===== src/rtl/ldpc_pkg.sv =====
// Definitions shared by the LDPC encoder datapath: codeword geometry and the
// layout of an output-buffer FIFO entry.
package ldpc_pkg;

  localparam int unsigned CW_BITS  = 1024;
  localparam int unsigned BYTE_W   = 8;
  localparam int unsigned CW_BYTES = CW_BITS / BYTE_W;

  // FIFO entry is {eof, sof, byte}
  localparam int unsigned SOF_BIT  = 8;
  localparam int unsigned EOF_BIT  = 9;
  localparam int unsigned ENTRY_W  = EOF_BIT + 1;

endpackage


===== src/rtl/codeword_out_buf_if.sv =====
// Valid/ready byte stream leaving the codeword output buffer, tagged with
// start/end-of-codeword markers.
interface codeword_out_buf_if;

  logic [7:0] m_data;
  logic       m_sof;
  logic       m_eof;
  logic       m_vld;
  logic       m_rdy;

  modport master (
    output m_data,
    output m_sof,
    output m_eof,
    output m_vld,
    input  m_rdy
  );

  modport slave (
    input  m_data,
    input  m_sof,
    input  m_eof,
    input  m_vld,
    output m_rdy
  );

endinterface


===== src/rtl/sync_fifo.sv =====
// Single-clock show-ahead FIFO with async reset and sync clear; reports the
// accepted write/read strobes and the next-state occupancy to its owner.
module sync_fifo #(
  parameter int unsigned WIDTH = 10,
  parameter int unsigned DEPTH = 16,
  parameter int unsigned AW    = 4
) (
  input  logic             clk,
  input  logic             rst_n,
  input  logic             clr_n_i,
  input  logic             wr_en_i,
  input  logic [WIDTH-1:0] wr_data_i,
  input  logic             rd_en_i,
  output logic [WIDTH-1:0] rd_data_o,
  output logic             empty_o,
  output logic             wr_acc_o,
  output logic             rd_acc_o,
  output logic [AW:0]      count_next_o
);

  logic [WIDTH-1:0] mem_q [DEPTH];
  logic [AW-1:0]    wptr_q, wptr_d;
  logic [AW-1:0]    rptr_q, rptr_d;
  logic [AW:0]      cnt_q, cnt_d;
  logic             full;
  logic             empty;
  logic             wr_acc;
  logic             rd_acc;

  assign full  = (cnt_q == (AW+1)'(DEPTH));
  assign empty = (cnt_q == '0);

  // A pop in the same cycle frees the slot, so a full FIFO still takes the write.
  assign rd_acc = rd_en_i & ~empty;
  assign wr_acc = wr_en_i & (~full | rd_acc);

  always_comb begin
    wptr_d = wptr_q;
    rptr_d = rptr_q;
    cnt_d  = cnt_q;
    if (wr_acc) wptr_d = wptr_q + (AW)'(1);
    if (rd_acc) rptr_d = rptr_q + (AW)'(1);
    case ({wr_acc, rd_acc})
      2'b10:   cnt_d = cnt_q + (AW+1)'(1);
      2'b01:   cnt_d = cnt_q - (AW+1)'(1);
      default: cnt_d = cnt_q;
    endcase
  end

  always_ff @(posedge clk or negedge rst_n) begin
    if (!rst_n) begin
      wptr_q <= '0;
      rptr_q <= '0;
      cnt_q  <= '0;
    end else if (!clr_n_i) begin
      wptr_q <= '0;
      rptr_q <= '0;
      cnt_q  <= '0;
    end else begin
      wptr_q <= wptr_d;
      rptr_q <= rptr_d;
      cnt_q  <= cnt_d;
    end
  end

  always_ff @(posedge clk) begin
    if (wr_acc) mem_q[wptr_q] <= wr_data_i;
  end

  assign rd_data_o    = mem_q[rptr_q];
  assign empty_o      = empty;
  assign wr_acc_o     = wr_acc;
  assign rd_acc_o     = rd_acc;
  assign count_next_o = cnt_d;

endmodule


===== src/rtl/codeword_out_buf.sv =====
// Buffers LDPC encoder output bytes, tags codeword boundaries, and streams them
// downstream with almost-full back-pressure, overflow flag and codeword count.
module codeword_out_buf
  import ldpc_pkg::*;
#(
  parameter int unsigned DEPTH     = 16,
  parameter int unsigned AW        = 4,
  parameter int unsigned AF_MARGIN = 4
) (
  input  logic                      clk,
  input  logic                      rst_n,
  input  logic                      rst_c,
  input  logic [7:0]                cw_byte,
  input  logic                      cw_vld,
  output logic                      cw_afull,
  codeword_out_buf_if.master        m,
  output logic [15:0]               frame_cnt,
  output logic                      ovf_err
);

  logic [6:0]         idx_q, idx_d;
  logic               ovf_q, ovf_d;
  logic [15:0]        frame_q, frame_d;
  logic               afull_q, afull_d;

  logic [ENTRY_W-1:0] wr_entry;
  logic [ENTRY_W-1:0] head;
  logic               empty;
  logic               wr_acc;
  logic               rd_acc;
  logic [AW:0]        cnt_next;
  logic               idx_last;

  assign idx_last = (idx_q == 7'(CW_BYTES - 1));

  always_comb begin
    wr_entry               = '0;
    wr_entry[BYTE_W-1:0]   = cw_byte;
    wr_entry[SOF_BIT]      = (idx_q == '0);
    wr_entry[EOF_BIT]      = idx_last;
  end

  sync_fifo #(
    .WIDTH (ENTRY_W),
    .DEPTH (DEPTH),
    .AW    (AW)
  ) u_fifo (
    .clk          (clk),
    .rst_n        (rst_n),
    .clr_n_i      (rst_c),
    .wr_en_i      (cw_vld),
    .wr_data_i    (wr_entry),
    .rd_en_i      (m.m_rdy),
    .rd_data_o    (head),
    .empty_o      (empty),
    .wr_acc_o     (wr_acc),
    .rd_acc_o     (rd_acc),
    .count_next_o (cnt_next)
  );

  always_comb begin
    idx_d   = idx_q;
    ovf_d   = ovf_q;
    frame_d = frame_q;
    // Index follows encoder timing even for dropped bytes to keep framing aligned.
    if (cw_vld) idx_d = idx_last ? '0 : idx_q + 7'd1;
    if (cw_vld && !wr_acc) ovf_d = 1'b1;
    if (rd_acc && head[EOF_BIT]) frame_d = frame_q + 16'd1;
    afull_d = (cnt_next >= (AW+1)'(DEPTH - AF_MARGIN));
  end

  always_ff @(posedge clk or negedge rst_n) begin
    if (!rst_n) begin
      idx_q   <= '0;
      ovf_q   <= 1'b0;
      frame_q <= '0;
      afull_q <= 1'b0;
    end else if (!rst_c) begin
      idx_q   <= '0;
      ovf_q   <= 1'b0;
      frame_q <= '0;
      afull_q <= 1'b0;
    end else begin
      idx_q   <= idx_d;
      ovf_q   <= ovf_d;
      frame_q <= frame_d;
      afull_q <= afull_d;
    end
  end

  // Stale RAM contents are masked so the outputs read zero whenever nothing is valid.
  assign m.m_vld  = ~empty;
  assign m.m_data = empty ? '0   : head[BYTE_W-1:0];
  assign m.m_sof  = empty ? 1'b0 : head[SOF_BIT];
  assign m.m_eof  = empty ? 1'b0 : head[EOF_BIT];

  assign cw_afull  = afull_q;
  assign frame_cnt = frame_q;
  assign ovf_err   = ovf_q;

endmodule


===== src/flat_wrapper.sv =====
// flat-port wrapper written by rule: the top's interface ports become plain ports
module codeword_out_buf_flat import ldpc_pkg::*;
#(
  parameter int unsigned DEPTH     = 16,
  parameter int unsigned AW        = 4,
  parameter int unsigned AF_MARGIN = 4
)
  (clk, rst_n, rst_c, cw_byte, cw_vld, cw_afull, frame_cnt, ovf_err, m_m_data, m_m_sof, m_m_eof, m_m_vld, m_m_rdy);
  codeword_out_buf_if m_i ();
  input  logic clk;
  input  logic rst_n;
  input  logic rst_c;
  input  logic [7:0] cw_byte;
  input  logic cw_vld;
  output logic cw_afull;
  output logic [15:0] frame_cnt;
  output logic ovf_err;
  output wire logic [$bits(m_i.m_data)-1:0] m_m_data;
  output wire logic [$bits(m_i.m_sof)-1:0] m_m_sof;
  output wire logic [$bits(m_i.m_eof)-1:0] m_m_eof;
  output wire logic [$bits(m_i.m_vld)-1:0] m_m_vld;
  input wire logic [$bits(m_i.m_rdy)-1:0] m_m_rdy;
  assign m_m_data = m_i.m_data;
  assign m_m_sof = m_i.m_sof;
  assign m_m_eof = m_i.m_eof;
  assign m_m_vld = m_i.m_vld;
  assign m_i.m_rdy = m_m_rdy;
  codeword_out_buf #(.DEPTH(DEPTH), .AW(AW), .AF_MARGIN(AF_MARGIN)) u_core (.clk(clk), .rst_n(rst_n), .rst_c(rst_c), .cw_byte(cw_byte), .cw_vld(cw_vld), .cw_afull(cw_afull), .m(m_i), .frame_cnt(frame_cnt), .ovf_err(ovf_err));
endmodule

===== config.mk =====
export PLATFORM = asap7
export DESIGN_NAME = codeword_out_buf_flat
export DESIGN_NICKNAME = d
export VERILOG_FILES = /design/src/rtl/ldpc_pkg.sv /design/src/rtl/codeword_out_buf_if.sv /design/src/rtl/sync_fifo.sv /design/src/rtl/codeword_out_buf.sv /design/src/flat_wrapper.sv
export SDC_FILE = /design/constraint.sdc
export NUM_CORES = 1
export LEC_CHECK = 0
export BUFFER_PORTS_ARGS = -buffer_cell BUFx2_ASAP7_75t_R
export CORE_MARGIN = 0.75
export CORE_UTILIZATION = 25
export CORNER = TC
export CTS_CLUSTER_SIZE = 28
export DETAILED_ROUTE_END_ITERATION = 10
export REMOVE_ABC_BUFFERS = 1
export SETUP_SLACK_MARGIN = 15.0
export SLEW_MARGIN = 0
export SYNTH_ARGS = -nofsm -noshare
export SYNTH_HDL_FRONTEND = slang
export SYNTH_SLANG_ARGS = --single-unit
export TNS_END_PERCENT = 20

===== constraint.sdc =====
# times in ps, capacitances in fF
create_clock -name clk -period 590 [get_ports clk]
set_input_delay 147.5 -clock clk [delete_from_list [all_inputs] [get_ports clk]]
set_output_delay 147.5 -clock clk [all_outputs]
set_load 0.5 [all_outputs]

==> key figures, run 1 <==
Status
  – Status: finished clean

STA
  – Tcrit/Tclk final: 0.981
  – Unrepaired setup endpoints after global routing: false
  – Final max-slew violation count: 0
  – Final Hold Viols: 0
  – Endpoints failing setup: 0
  – Fmax: 1730 MHz
  – Slew @ Worst Pin: a little under 200 ps
  – Min Tclk post-route: 579 ps
  – Fin worst setup slack: ~11 ps
  – WHS: 51.7 ps
  – Slew headroom: 0.400
  – Fin Clk Skew: ~10 ps

Placed design
  – Pre-CTS setup slack: roughly 130 ps
  – Gpl congestion: 0.539
  – Post-DP HPWL: approximately 1800 um
  – DP Area: 145 um^2
  – Port Buffer Count: 41

CTS
  – Skew-Pair Late Insertion Delay: 84 ps
  – Clk buf depth: 2
  – Clock root buffer: BUFx8
  – Number of gates resized after cts: 0
  – Post-CTS setup buffers: 0
  – CTS tree: built
  – CTS buffer count: 17
  – Clock sinks: 198
  – Worst-path clk slew: 17 ps
  – CTS Hold Bufs: 0
  – CTS H-Tree Depth: 4

Synth
  – Syn_area_per_cell: around 0.13 um^2
  – Largest cells by area after synthesis: DFFHQNx1, AO21x1, DFFASRHQNx1
  – Syn Std Cell Area: 141 um^2
  – Share of the synthesized area in the top cell type: 0.332
  – Post-synth top area cell: DFFHQNx1
  – Post-synth cell types: 33
  – Seq/Total Area, Yosys: 0.434
  – Most used DFF post-synth: DFFHQNx1
  – Post-synth top cells: AO21x1, DFFHQNx1, NOR2x1, INVx1, NAND2x1
  – Cells after synthesis: 1104
  – Count leader, synth: AO21x1
  – Yosys warnings: 1
  – Yosys reg bits: just under 200
  – Asr flop ratio synth: 0.192

Layout
  – Nets: between 1000 and 1500
  – ANT cells: 0
  – Layout cell share with drive strength beyond 1: 0.228
  – Syn-to-layout area delta: 9.02%
  – Final cell area excluding filler cells: 153 um^2

Worst setup path
  – Startpoint types: register
  – Critical Path RT: 443 ps
  – Worst r2r dst: u_core.frame_cnt[0]
  – Worst r2r src: u_core.u_fifo.rptr_q[0]
  – Reg2Reg Setup Slack: ~150 ps
  – CP Capture Type: output pin
  – Crit-path max FO: 134
  – Kind of critical path: register to output pin
  – Reg2reg path depth: 7
  – CP arrival: 431 ps

Worst hold path
  – Worst Hold Endpoint: u_core.u_fifo.mem_q[3][8]
  – Worst Hold Class: register to register
  – Hold Path Depth: 1
  – HP Start: u_core.u_fifo.mem_q[3][8]

Floorplanning
  – Die area: between 600 and 700 um^2
  – Die X: around 25 um
  – Placement Rows: 87
  – Core area: 557 um^2
  – Die H: approximately 25 um
  – # IOs: between 40 and 50
  – Initial Utilization: 0.252

GRT
  – Grt total ovfl: 0
  – Vias in the first global route: a little over 8000
  – First-pass GRT wire length: 4470 um
  – Gr usage total: 0.0549
  – Largest net degree at the start of global routing: ~140

Detailed routing
  – DR iter-0 viols: approximately 230
  – First-pass iteration count of the detailed router: 4
  – Post-route ant nets: 0
  – # DRC: 0
  – Routed wire length per instance: between 2 and 2.5 um
  – Avg Vias per Cell: approximately 7
  – Drt total wl: between 2000 and 3000 um
  – Via count: 9356

Power
  – VDD IR max: around 3.6 mV
  – Design Power: between 1 and 1.5 mW
  – PD cells: 9130 nW/um^2
  – Cell leakage power: roughly 130 nW

Job
  – Max-Cap Viols: 0
[sequential cells by signal, indices dropped and copies added (netlist names)]
name	cells
u_core.u_fifo.cnt_q	5
u_core.u_fifo.mem_q	160
u_core.ovf_err	1
u_core.u_fifo.rptr_q	4
u_core.cw_afull	1
u_core.u_fifo.wptr_q	4
u_core.idx_q	7
u_core.frame_cnt	16
[logic make-up (layout without fill, tap and decap cells)]
kind of cell / after synthesis / count (layout) / synth area share
xor gates and xnor gates: 10 / 10 / 0.0114
other: 1 / 38 / 0.000311
adders and majority gates: 1 / 1 / 0.00145
DFF: 198 / 198 / 0.434
AOI/OAI and AO/OA: 315 / 315 / 0.228
and+or+nand+nor: 397 / 397 / 0.250
buffers and inverters: 182 / 179 / 0.0746
[area by class of cell]
type,count,area [um^2]
sequential,198,61.1
tie,38,1.66
inverter,97,4.24
timing repair buffer,50,3.95
fill,2378,404
clock inverter,12,2.03
tap,174,5.07
clock buffer,20,6.25
multi-input combinational,723,69.0
[metrics by stage]
step / utilization / setup TNS, ps / instances
floorplan: - / -10220 / 1056
global placement: 0.260 / 0 / 1280
detailed placement: 0.260 / 0 / 1280
CTS: 0.275 / 0 / 1312
global route: 0.275 / 0 / 1312
finish: 0.275 / 0 / 1312
[worst max-delay path, stage by stage, from the launching register on]
cell	delay (ps)
DFFASRHQNx1	65
BUFx10	57
AND2x2	50
AO21x1	27
AO222x2	45
AOI211x1	15
OA21x2	29
BUFx2	18
[how the worst max path moves through the flow]
stage / from / to / slack (ps) / depth (start not counted)
after global routing: u_core.u_fifo.rptr_q[0] / m_m_eof / 24 / 7
after floorplan: u_core.u_fifo.rptr_q[0] / m_m_eof / -429 / 5
after CTS: u_core.u_fifo.rptr_q[0] / m_m_eof / 45 / 7
final: u_core.u_fifo.rptr_q[0] / m_m_eof / 11 / 7
after detailed placement: cw_vld / u_core.u_fifo.mem_q[5][5] / 128 / 5
after global placement: cw_vld / u_core.u_fifo.mem_q[5][5] / 134 / 5
[placed cells by master, fill, tap and decap left out, types with 2 or more instances in the layout]
| cell | count |
|---|---|
| BUFx24 | 2 |
| AND2x2 | 57 |
| OR2x2 | 9 |
| BUFx3 | 7 |
| OR4x1 | 7 |
| TIEHIx1 | 38 |
| XNOR2x2 | 7 |
| OR3x1 | 39 |
| XOR2x2 | 3 |
| AO21x1 | 178 |
| AND3x1 | 59 |
| NOR2x1 | 128 |
| OR5x1 | 2 |
| OA211x2 | 65 |
| AND4x1 | 7 |
| INVx5 | 4 |
| INVx8 | 3 |
| AOI221x1 | 4 |
| AOI211x1 | 3 |
| BUFx16f | 16 |
| OAI21x1 | 26 |
| AO31x2 | 2 |
| OA21x2 | 30 |
| DFFHQNx1 | 160 |
| BUFx2 | 42 |
| INVx1 | 97 |
| CKINVDCx8 | 2 |
| AO222x2 | 2 |
| DFFASRHQNx1 | 38 |
| NAND2x1 | 87 |
[where the power goes]
group	internal, mW	total (mW)	switching, mW
combinational	0.228	0.452	0.224
clock	0.243	0.426	0.183
sequential	0.476	0.521	0.0456
total	0.946	1.40	0.453
[per-layer routing]
layer | part of all wire | global-route usage | up-vias | routed length (um)
M7 | 0 | 0 | - | 0
M6 | 0 | 0 | 0 | 0
M5 | 0.013 | 0.0102 | 2 | 37
M4 | 0.074 | 0.0161 | 40 | 212
M3 | 0.46 | 0.105 | 413 | 1330
M2 | 0.45 | 0.136 | 5219 | 1290
M1 | - | - | 3682 | -
No activity file was read; power rests on OpenSTA's default activity.
==> inputs of run 2 (changes only) <==
--- a/config.mk
+++ b/config.mk
@@ -11,6 +11,7 @@
 export CORNER = TC
 export CTS_CLUSTER_SIZE = 28
 export DETAILED_ROUTE_END_ITERATION = 10
+export PLACE_DENSITY = 0.51
 export REMOVE_ABC_BUFFERS = 1
 export SETUP_SLACK_MARGIN = 15.0
 export SLEW_MARGIN = 0
==> constraint.sdc (replaced) <==
# times in ps, capacitances in fF
create_clock -name clk -period 590 [get_ports clk]
set_input_delay 147.5 -clock clk [delete_from_list [all_inputs] [get_ports clk]]
set_output_delay 147.5 -clock clk [all_outputs]
set_load 1 [all_outputs]
==> run 2 against run 1 <==
First-iteration DRC count is 21% lower. Clock-buffer cell count unchanged. Global-route usage increased by 0.58 points. Sequential power about the same. Clock skew fell by 2.7 ps. Critical endpoint is now m_m_data[0]. Final cell count is 0.38% higher. Via count is 0.14% higher. Register-to-register slack better by 40 ps. Non-clock buffer count rose by 5. Die area unchanged. Sequential share of layout area fell by 0.14 points.
==> key figures, run 2 (synthesis results as in run 1) <==
Status
  – Status: finished clean

Layout
  – Syn-to-layout area delta: 9.40%
  – Commonest non-fill, non-tap cell in the layout: AO21x1
  – ANT cells: 0
  – Multi-input logic area: ~69 um^2
  – Most flops, register: u_core.u_fifo.mem_q
  – Largest register FFs: 160
  – Nets: ~1100
  – Layout cell share with drive strength beyond 1: 0.231
  – Most frequent cells in the layout: AO21x1, DFFHQNx1, NOR2x1, INVx1, NAND2x1
  – Layout fillers: approximately 2400
  – Register area: 61.1 um^2

GRT
  – Gr usage total: 0.0607
  – Grt total ovfl: 0
  – Largest net degree at the start of global routing: 111
  – First-pass GRT wire length: around 4700 um
  – Vias in the first global route: roughly 8300

Detailed routing
  – # DRC: 0
  – Post-route ant nets: 0
  – First-pass iteration count of the detailed router: 4
  – Drt total wl: about 3100 um
  – DR iter-0 viols: 180
  – Avg Vias per Cell: about 7
  – Routed wire length per instance: approximately 2.4 um
  – Via count: between 9000 and 10000

Power
  – Cell leakage power: approximately 130 nW
  – PD cells: 9010 nW/um^2
  – Clock power share: 0.291
  – VDD IR max: 2.95 mV
  – Switch share: 0.331
  – Net Switching: ~460 uW
  – Combinational share of power: 0.333
  – Sequential Power Share: 0.377
  – Design Power: 1.39 mW
  – Internal: approximately 930 uW

STA
  – Final max-slew violation count: 0
  – Slew headroom: 0.449
  – Slew @ Worst Pin: 176 ps
  – Fmax: roughly 1800 MHz
  – Fin worst setup slack: about 45 ps
  – Endpoints failing setup: 0
  – Min Tclk post-route: between 500 and 600 ps
  – Final Hold Viols: 0
  – Unrepaired setup endpoints after global routing: false
  – Fin Clk Skew: between 7 and 8 ps
  – Tcrit/Tclk final: 0.923

Worst hold path
  – Worst Hold Class: register to register

Worst setup path
  – Crit-path max FO: 110
  – Startpoint types: register
  – Reg2Reg Setup Slack: 190 ps
  – CP arrival: around 400 ps
  – Kind of critical path: register to output pin
  – Critical Path RT: between 400 and 500 ps
  – CP Capture Type: output pin

Job
  – Max-Cap Viols: 0

CTS
  – Skew-Pair Late Insertion Delay: between 80 and 90 ps
  – CTS tree: built
  – Worst-path clk slew: 16 ps
  – CTS H-Tree Depth: 4
  – Clk buf depth: 2
  – Number of gates resized after cts: 0
  – CTS Hold Bufs: 0
  – CTS buffer count: 17
  – Clock root buffer: BUFx8
  – Clock sinks: ~200
  – Post-CTS setup buffers: 0

Placed design
  – Gpl congestion: approximately 0.53
  – Post-DP HPWL: roughly 2000 um
  – Port Buffer Count: 41
  – Pre-CTS setup slack: about 120 ps

Floorplanning
  – Die H: 25.2 um
  – Core area: about 560 um^2
  – Die area: roughly 640 um^2
  – Placement Rows: 87
  – Die X: ~25 um
  – # IOs: 42
  – Initial Utilization: 0.252
run 2: cell types whose count changed in the layout (fill, tap and decap cells not counted), sizes merged:
cell / previous run / this run
INV: 106 / 103
BUF: 70 / 75
CKINVDC: 3 / 6
run 2: metrics by stage:
step | util | cell area [um^2] | TNS [ps] | std cells | hold WS [ps]
finish | 0.276 | 154 | 0 | 1317 | 51.7
detailed placement | 0.261 | 145 | 0 | 1285 | 52.1
floorplan | - | 136 | -10232 | 1056 | 50.1
global route | 0.276 | 154 | 0 | 1317 | 53.5
global placement | 0.261 | 145 | 0 | 1285 | 51.6
CTS | 0.276 | 154 | 0 | 1317 | 52.0
run 2: path summary, 6_finish.rpt:
check,from,endpoint,depth (start not counted)
min in group asynchronous,rst_n,u_core.u_fifo.cnt_q[3],1
worst min register to register,u_core.u_fifo.mem_q[3][3],u_core.u_fifo.mem_q[3][3],1
max in group asynchronous,rst_n,u_core.frame_cnt[3],1
worst max register to register,u_core.u_fifo.rptr_q[1],u_core.frame_cnt[15],7
worst max-delay path,u_core.u_fifo.rptr_q[0],m_m_data[0],8
worst min-delay path,u_core.u_fifo.mem_q[3][3],u_core.u_fifo.mem_q[3][3],1
run 2: cell type report:
class | count | area share
inverters | 97 | 0.0276
repair buffers | 55 | 0.0285
tie cells | 38 | 0.0108
flip-flops and latches | 198 | 0.397
well taps | 174 | 0.0330
clock buffers | 20 | 0.0371
multi-input cells | 723 | 0.449
clock inverters | 12 | 0.0170
run 2: power by group through the flow:
stage	combinational, mW	clock, mW	sequential, mW
after floorplan	0.344	0	0.571
after global placement	0.461	0	0.534
after detailed placement	0.461	0	0.533
after CTS	0.463	0.411	0.522
after global routing	0.487	0.424	0.525
final	0.461	0.403	0.522
run 2: critical path, stage by stage, from the launching register on:
cell         delay (ps)
DFFASRHQNx1          69
BUFx10               49
AND2x2               44
AO21x1               22
OA21x2               25
OAI21x1               8
AND3x1               28
OA21x2               24
BUFx2                20
run 2: layer usage:
layer  wire, um  GRT usage  vias to the layer above  share of wire
M2         1420      0.148                     5281           0.45
M4          198     0.0183                       39          0.063
M5           44     0.0137                        0          0.014
M7            0          0                        -              0
M6            0          0                        0              0
M1            -          -                     3692              -
M3         1470      0.116                      357           0.47
==> inputs of run 3 (changes only) <==
--- a/config.mk
+++ b/config.mk
@@ -6,10 +6,8 @@
 export NUM_CORES = 1
 export LEC_CHECK = 0
 export BUFFER_PORTS_ARGS = -buffer_cell BUFx2_ASAP7_75t_R
-export CORE_MARGIN = 0.75
 export CORE_UTILIZATION = 25
 export CORNER = TC
-export CTS_CLUSTER_SIZE = 28
 export DETAILED_ROUTE_END_ITERATION = 10
 export PLACE_DENSITY = 0.51
 export REMOVE_ABC_BUFFERS = 1
==> run 3 against run 2 <==
The run now ends with max-slew violations, negative setup slack unresolved. Critical path type unchanged. Sequential share of layout area is 0.35 points lower. Clock-buffer cell count is 2 higher. Via count is 0.36% lower. Wire length is 2.5% lower. Maximum frequency is 16% lower. Clock power is 12% higher. Sequential cell count stayed put. Hold slack better by 0.057 ps. Non-clock buffer count is 1 lower. Clock skew is 0.65 ps higher. Global-route usage is 0.50 points lower. Register-to-register slack worse by 110 ps.
==> key figures, run 3 (synthesis results as in run 1) <==
Worst setup path
  – Kind of critical path: register to output pin
  – Worst path max stage delay: 93 ps
  – Reg2Reg Setup Slack: 79 ps
  – Startpoint types: register
  – CP arrival: approximately 500 ps
  – Critical Path RT: ~440 ps
  – Slowest-stage cell, CP: OA211x2
  – Crit-path max FO: about 130
  – CP Capture Type: output pin
  – Delay-heaviest family, CP: compound AO/OA/AOI/OAI gates
  – Crit path buf inv count: 2
  – Crit-path cells: BUFx12f > OA211x2 > OR3x1 > AND3x1 > OA21x2 > BUFx2

GRT
  – First-pass GRT wire length: between 4000 and 5000 um
  – Grt total ovfl: 0
  – Gr usage total: 0.0557
  – Largest net degree at the start of global routing: roughly 140
  – Vias in the first global route: 8118

Detailed routing
  – M3 WL post-DR: 1360 um
  – M2 Wirelength: approximately 1500 um
  – Via count: ~9300
  – WL M4: roughly 180 um
  – Drt total wl: 3050 um
  – DR iter-0 viols: between 200 and 250
  – # DRC: 0
  – Post-route ant nets: 0
  – Routed wire length per instance: 2.32 um
  – Avg Vias per Cell: approximately 7.1
  – First-pass iteration count of the detailed router: 4

Layout
  – Commonest non-fill, non-tap cell in the layout: AO21x1
  – Layout cell share with drive strength beyond 1: 0.230
  – Final core occ: 0.279
  – Nets: 1143
  – Most flops, register: u_core.u_fifo.mem_q
  – Largest register FFs: 160
  – Non-filler instance count after layout: 1316
  – Syn-to-layout area delta: 10.4%
  – ANT cells: 0
  – Most frequent cells in the layout: AO21x1, DFFHQNx1, NOR2x1, INVx1, NAND2x1

CTS
  – Clock sinks: 198
  – CTS tree: built
  – Post-CTS setup buffers: 0
  – CTS H-Tree Depth: 4
  – Clock root buffer: BUFx8
  – Skew-Pair Late Insertion Delay: 83 ps
  – Worst-path clk slew: 16 ps
  – CTS buffer count: 17
  – Clk buf depth: 2

Placed design
  – Port Buffer Count: 41
  – Cells after DPL: about 1300
  – Post-DP HPWL: roughly 1900 um
  – Gpl congestion: 0.533

Floorplanning
  – Placement Rows: 87
  – # IOs: 42
  – Die H: between 20 and 30 um
  – Die X: 25.7 um
  – Initial Utilization: 0.253
  – Core area: around 560 um^2
  – Die area: around 660 um^2

Power
  – Cell leakage power: approximately 140 nW
  – Design Power: between 1 and 1.5 mW
  – PD cells: ~9000 nW/um^2
  – VDD IR max: between 2 and 3 mV

STA
  – Final max-slew violation count: between 40 and 50
  – Final Hold Viols: 0
  – Slew @ Worst Pin: approximately 370 ps
  – Fin Clk Skew: between 8 and 9 ps
  – Setup TNS: -465 ps
  – Fin worst setup slack: -54.8 ps
  – Endpoints failing setup: 10
  – Tcrit/Tclk final: 1.09
  – Min Tclk post-route: ~640 ps
  – Fmax: roughly 1600 MHz
  – Slew headroom: -0.169

Job
  – Max-Cap Viols: 0

Status
  – Failing checks: max-slew violations, negative setup slack
  – Status: complete, but fails checks

Worst hold path
  – Worst Hold Class: register to register
==> run 3: final timing paths <==
kind / to / from / cells past startpoint
hold reg to reg: u_core.u_fifo.mem_q[12][9] / u_core.u_fifo.mem_q[12][9] / 1
max in group asynchronous: u_core.idx_q[4] / rst_n / 1
setup reg to reg: u_core.frame_cnt[9] / u_core.u_fifo.rptr_q[0] / 7
setup / recovery: m_m_sof / u_core.u_fifo.rptr_q[0] / 6
hold / removal: u_core.u_fifo.mem_q[12][9] / u_core.u_fifo.mem_q[12][9] / 1
min in group asynchronous: u_core.u_fifo.cnt_q[3] / rst_n / 1
==> run 3: per-layer routing <==
metal	global-route usage	vias to the layer above	share of wire
M1	-	3690	-
M2	0.147	5284	0.48
M3	0.101	336	0.44
M4	0.0146	25	0.059
M5	0.0108	0	0.012
M6	0	0	0
M7	0	-	0
==> run 3: what timing repair did <==
| item | CTS | global route |
|---|---|---|
| gates resized for setup | 0 | 7 |
| hold buffers | 0 | 0 |
| setup endpoints to repair | 0 | 10 |
==> run 3: metrics by stage <==
step | area (um^2) | setup WS, ps | hold WS (ps)
2_1_floorplan | 136 | -430 | 50.1
3_3_place_gp | 145 | 105 | 51.3
3_5_place_dp | 145 | 108 | 51.9
4_1_cts | 155 | 21.6 | 51.9
5_1_grt | 155 | -52.3 | 53.3
6_report | 155 | -54.8 | 51.7
==> run 3: power by group <==
| group | internal [mW] | total [mW] | switching (mW) | leakage, nW |
|---|---|---|---|---|
| sequential | 0.476 | 0.522 | 0.0459 | 40.4 |
| combinational | 0.235 | 0.462 | 0.228 | 83.7 |
| clock | 0.266 | 0.452 | 0.186 | 12.7 |
==> run 3: area by class of cell <==
class	count	area [um^2]
fill	2433	400
multi-input combinational	723	69.2
sequential	198	61.1
clock buffer	22	6.90
tap	174	5.07
timing repair buffer	54	4.30
inverter	97	4.24
clock inverter	10	2.68
tie	38	1.66
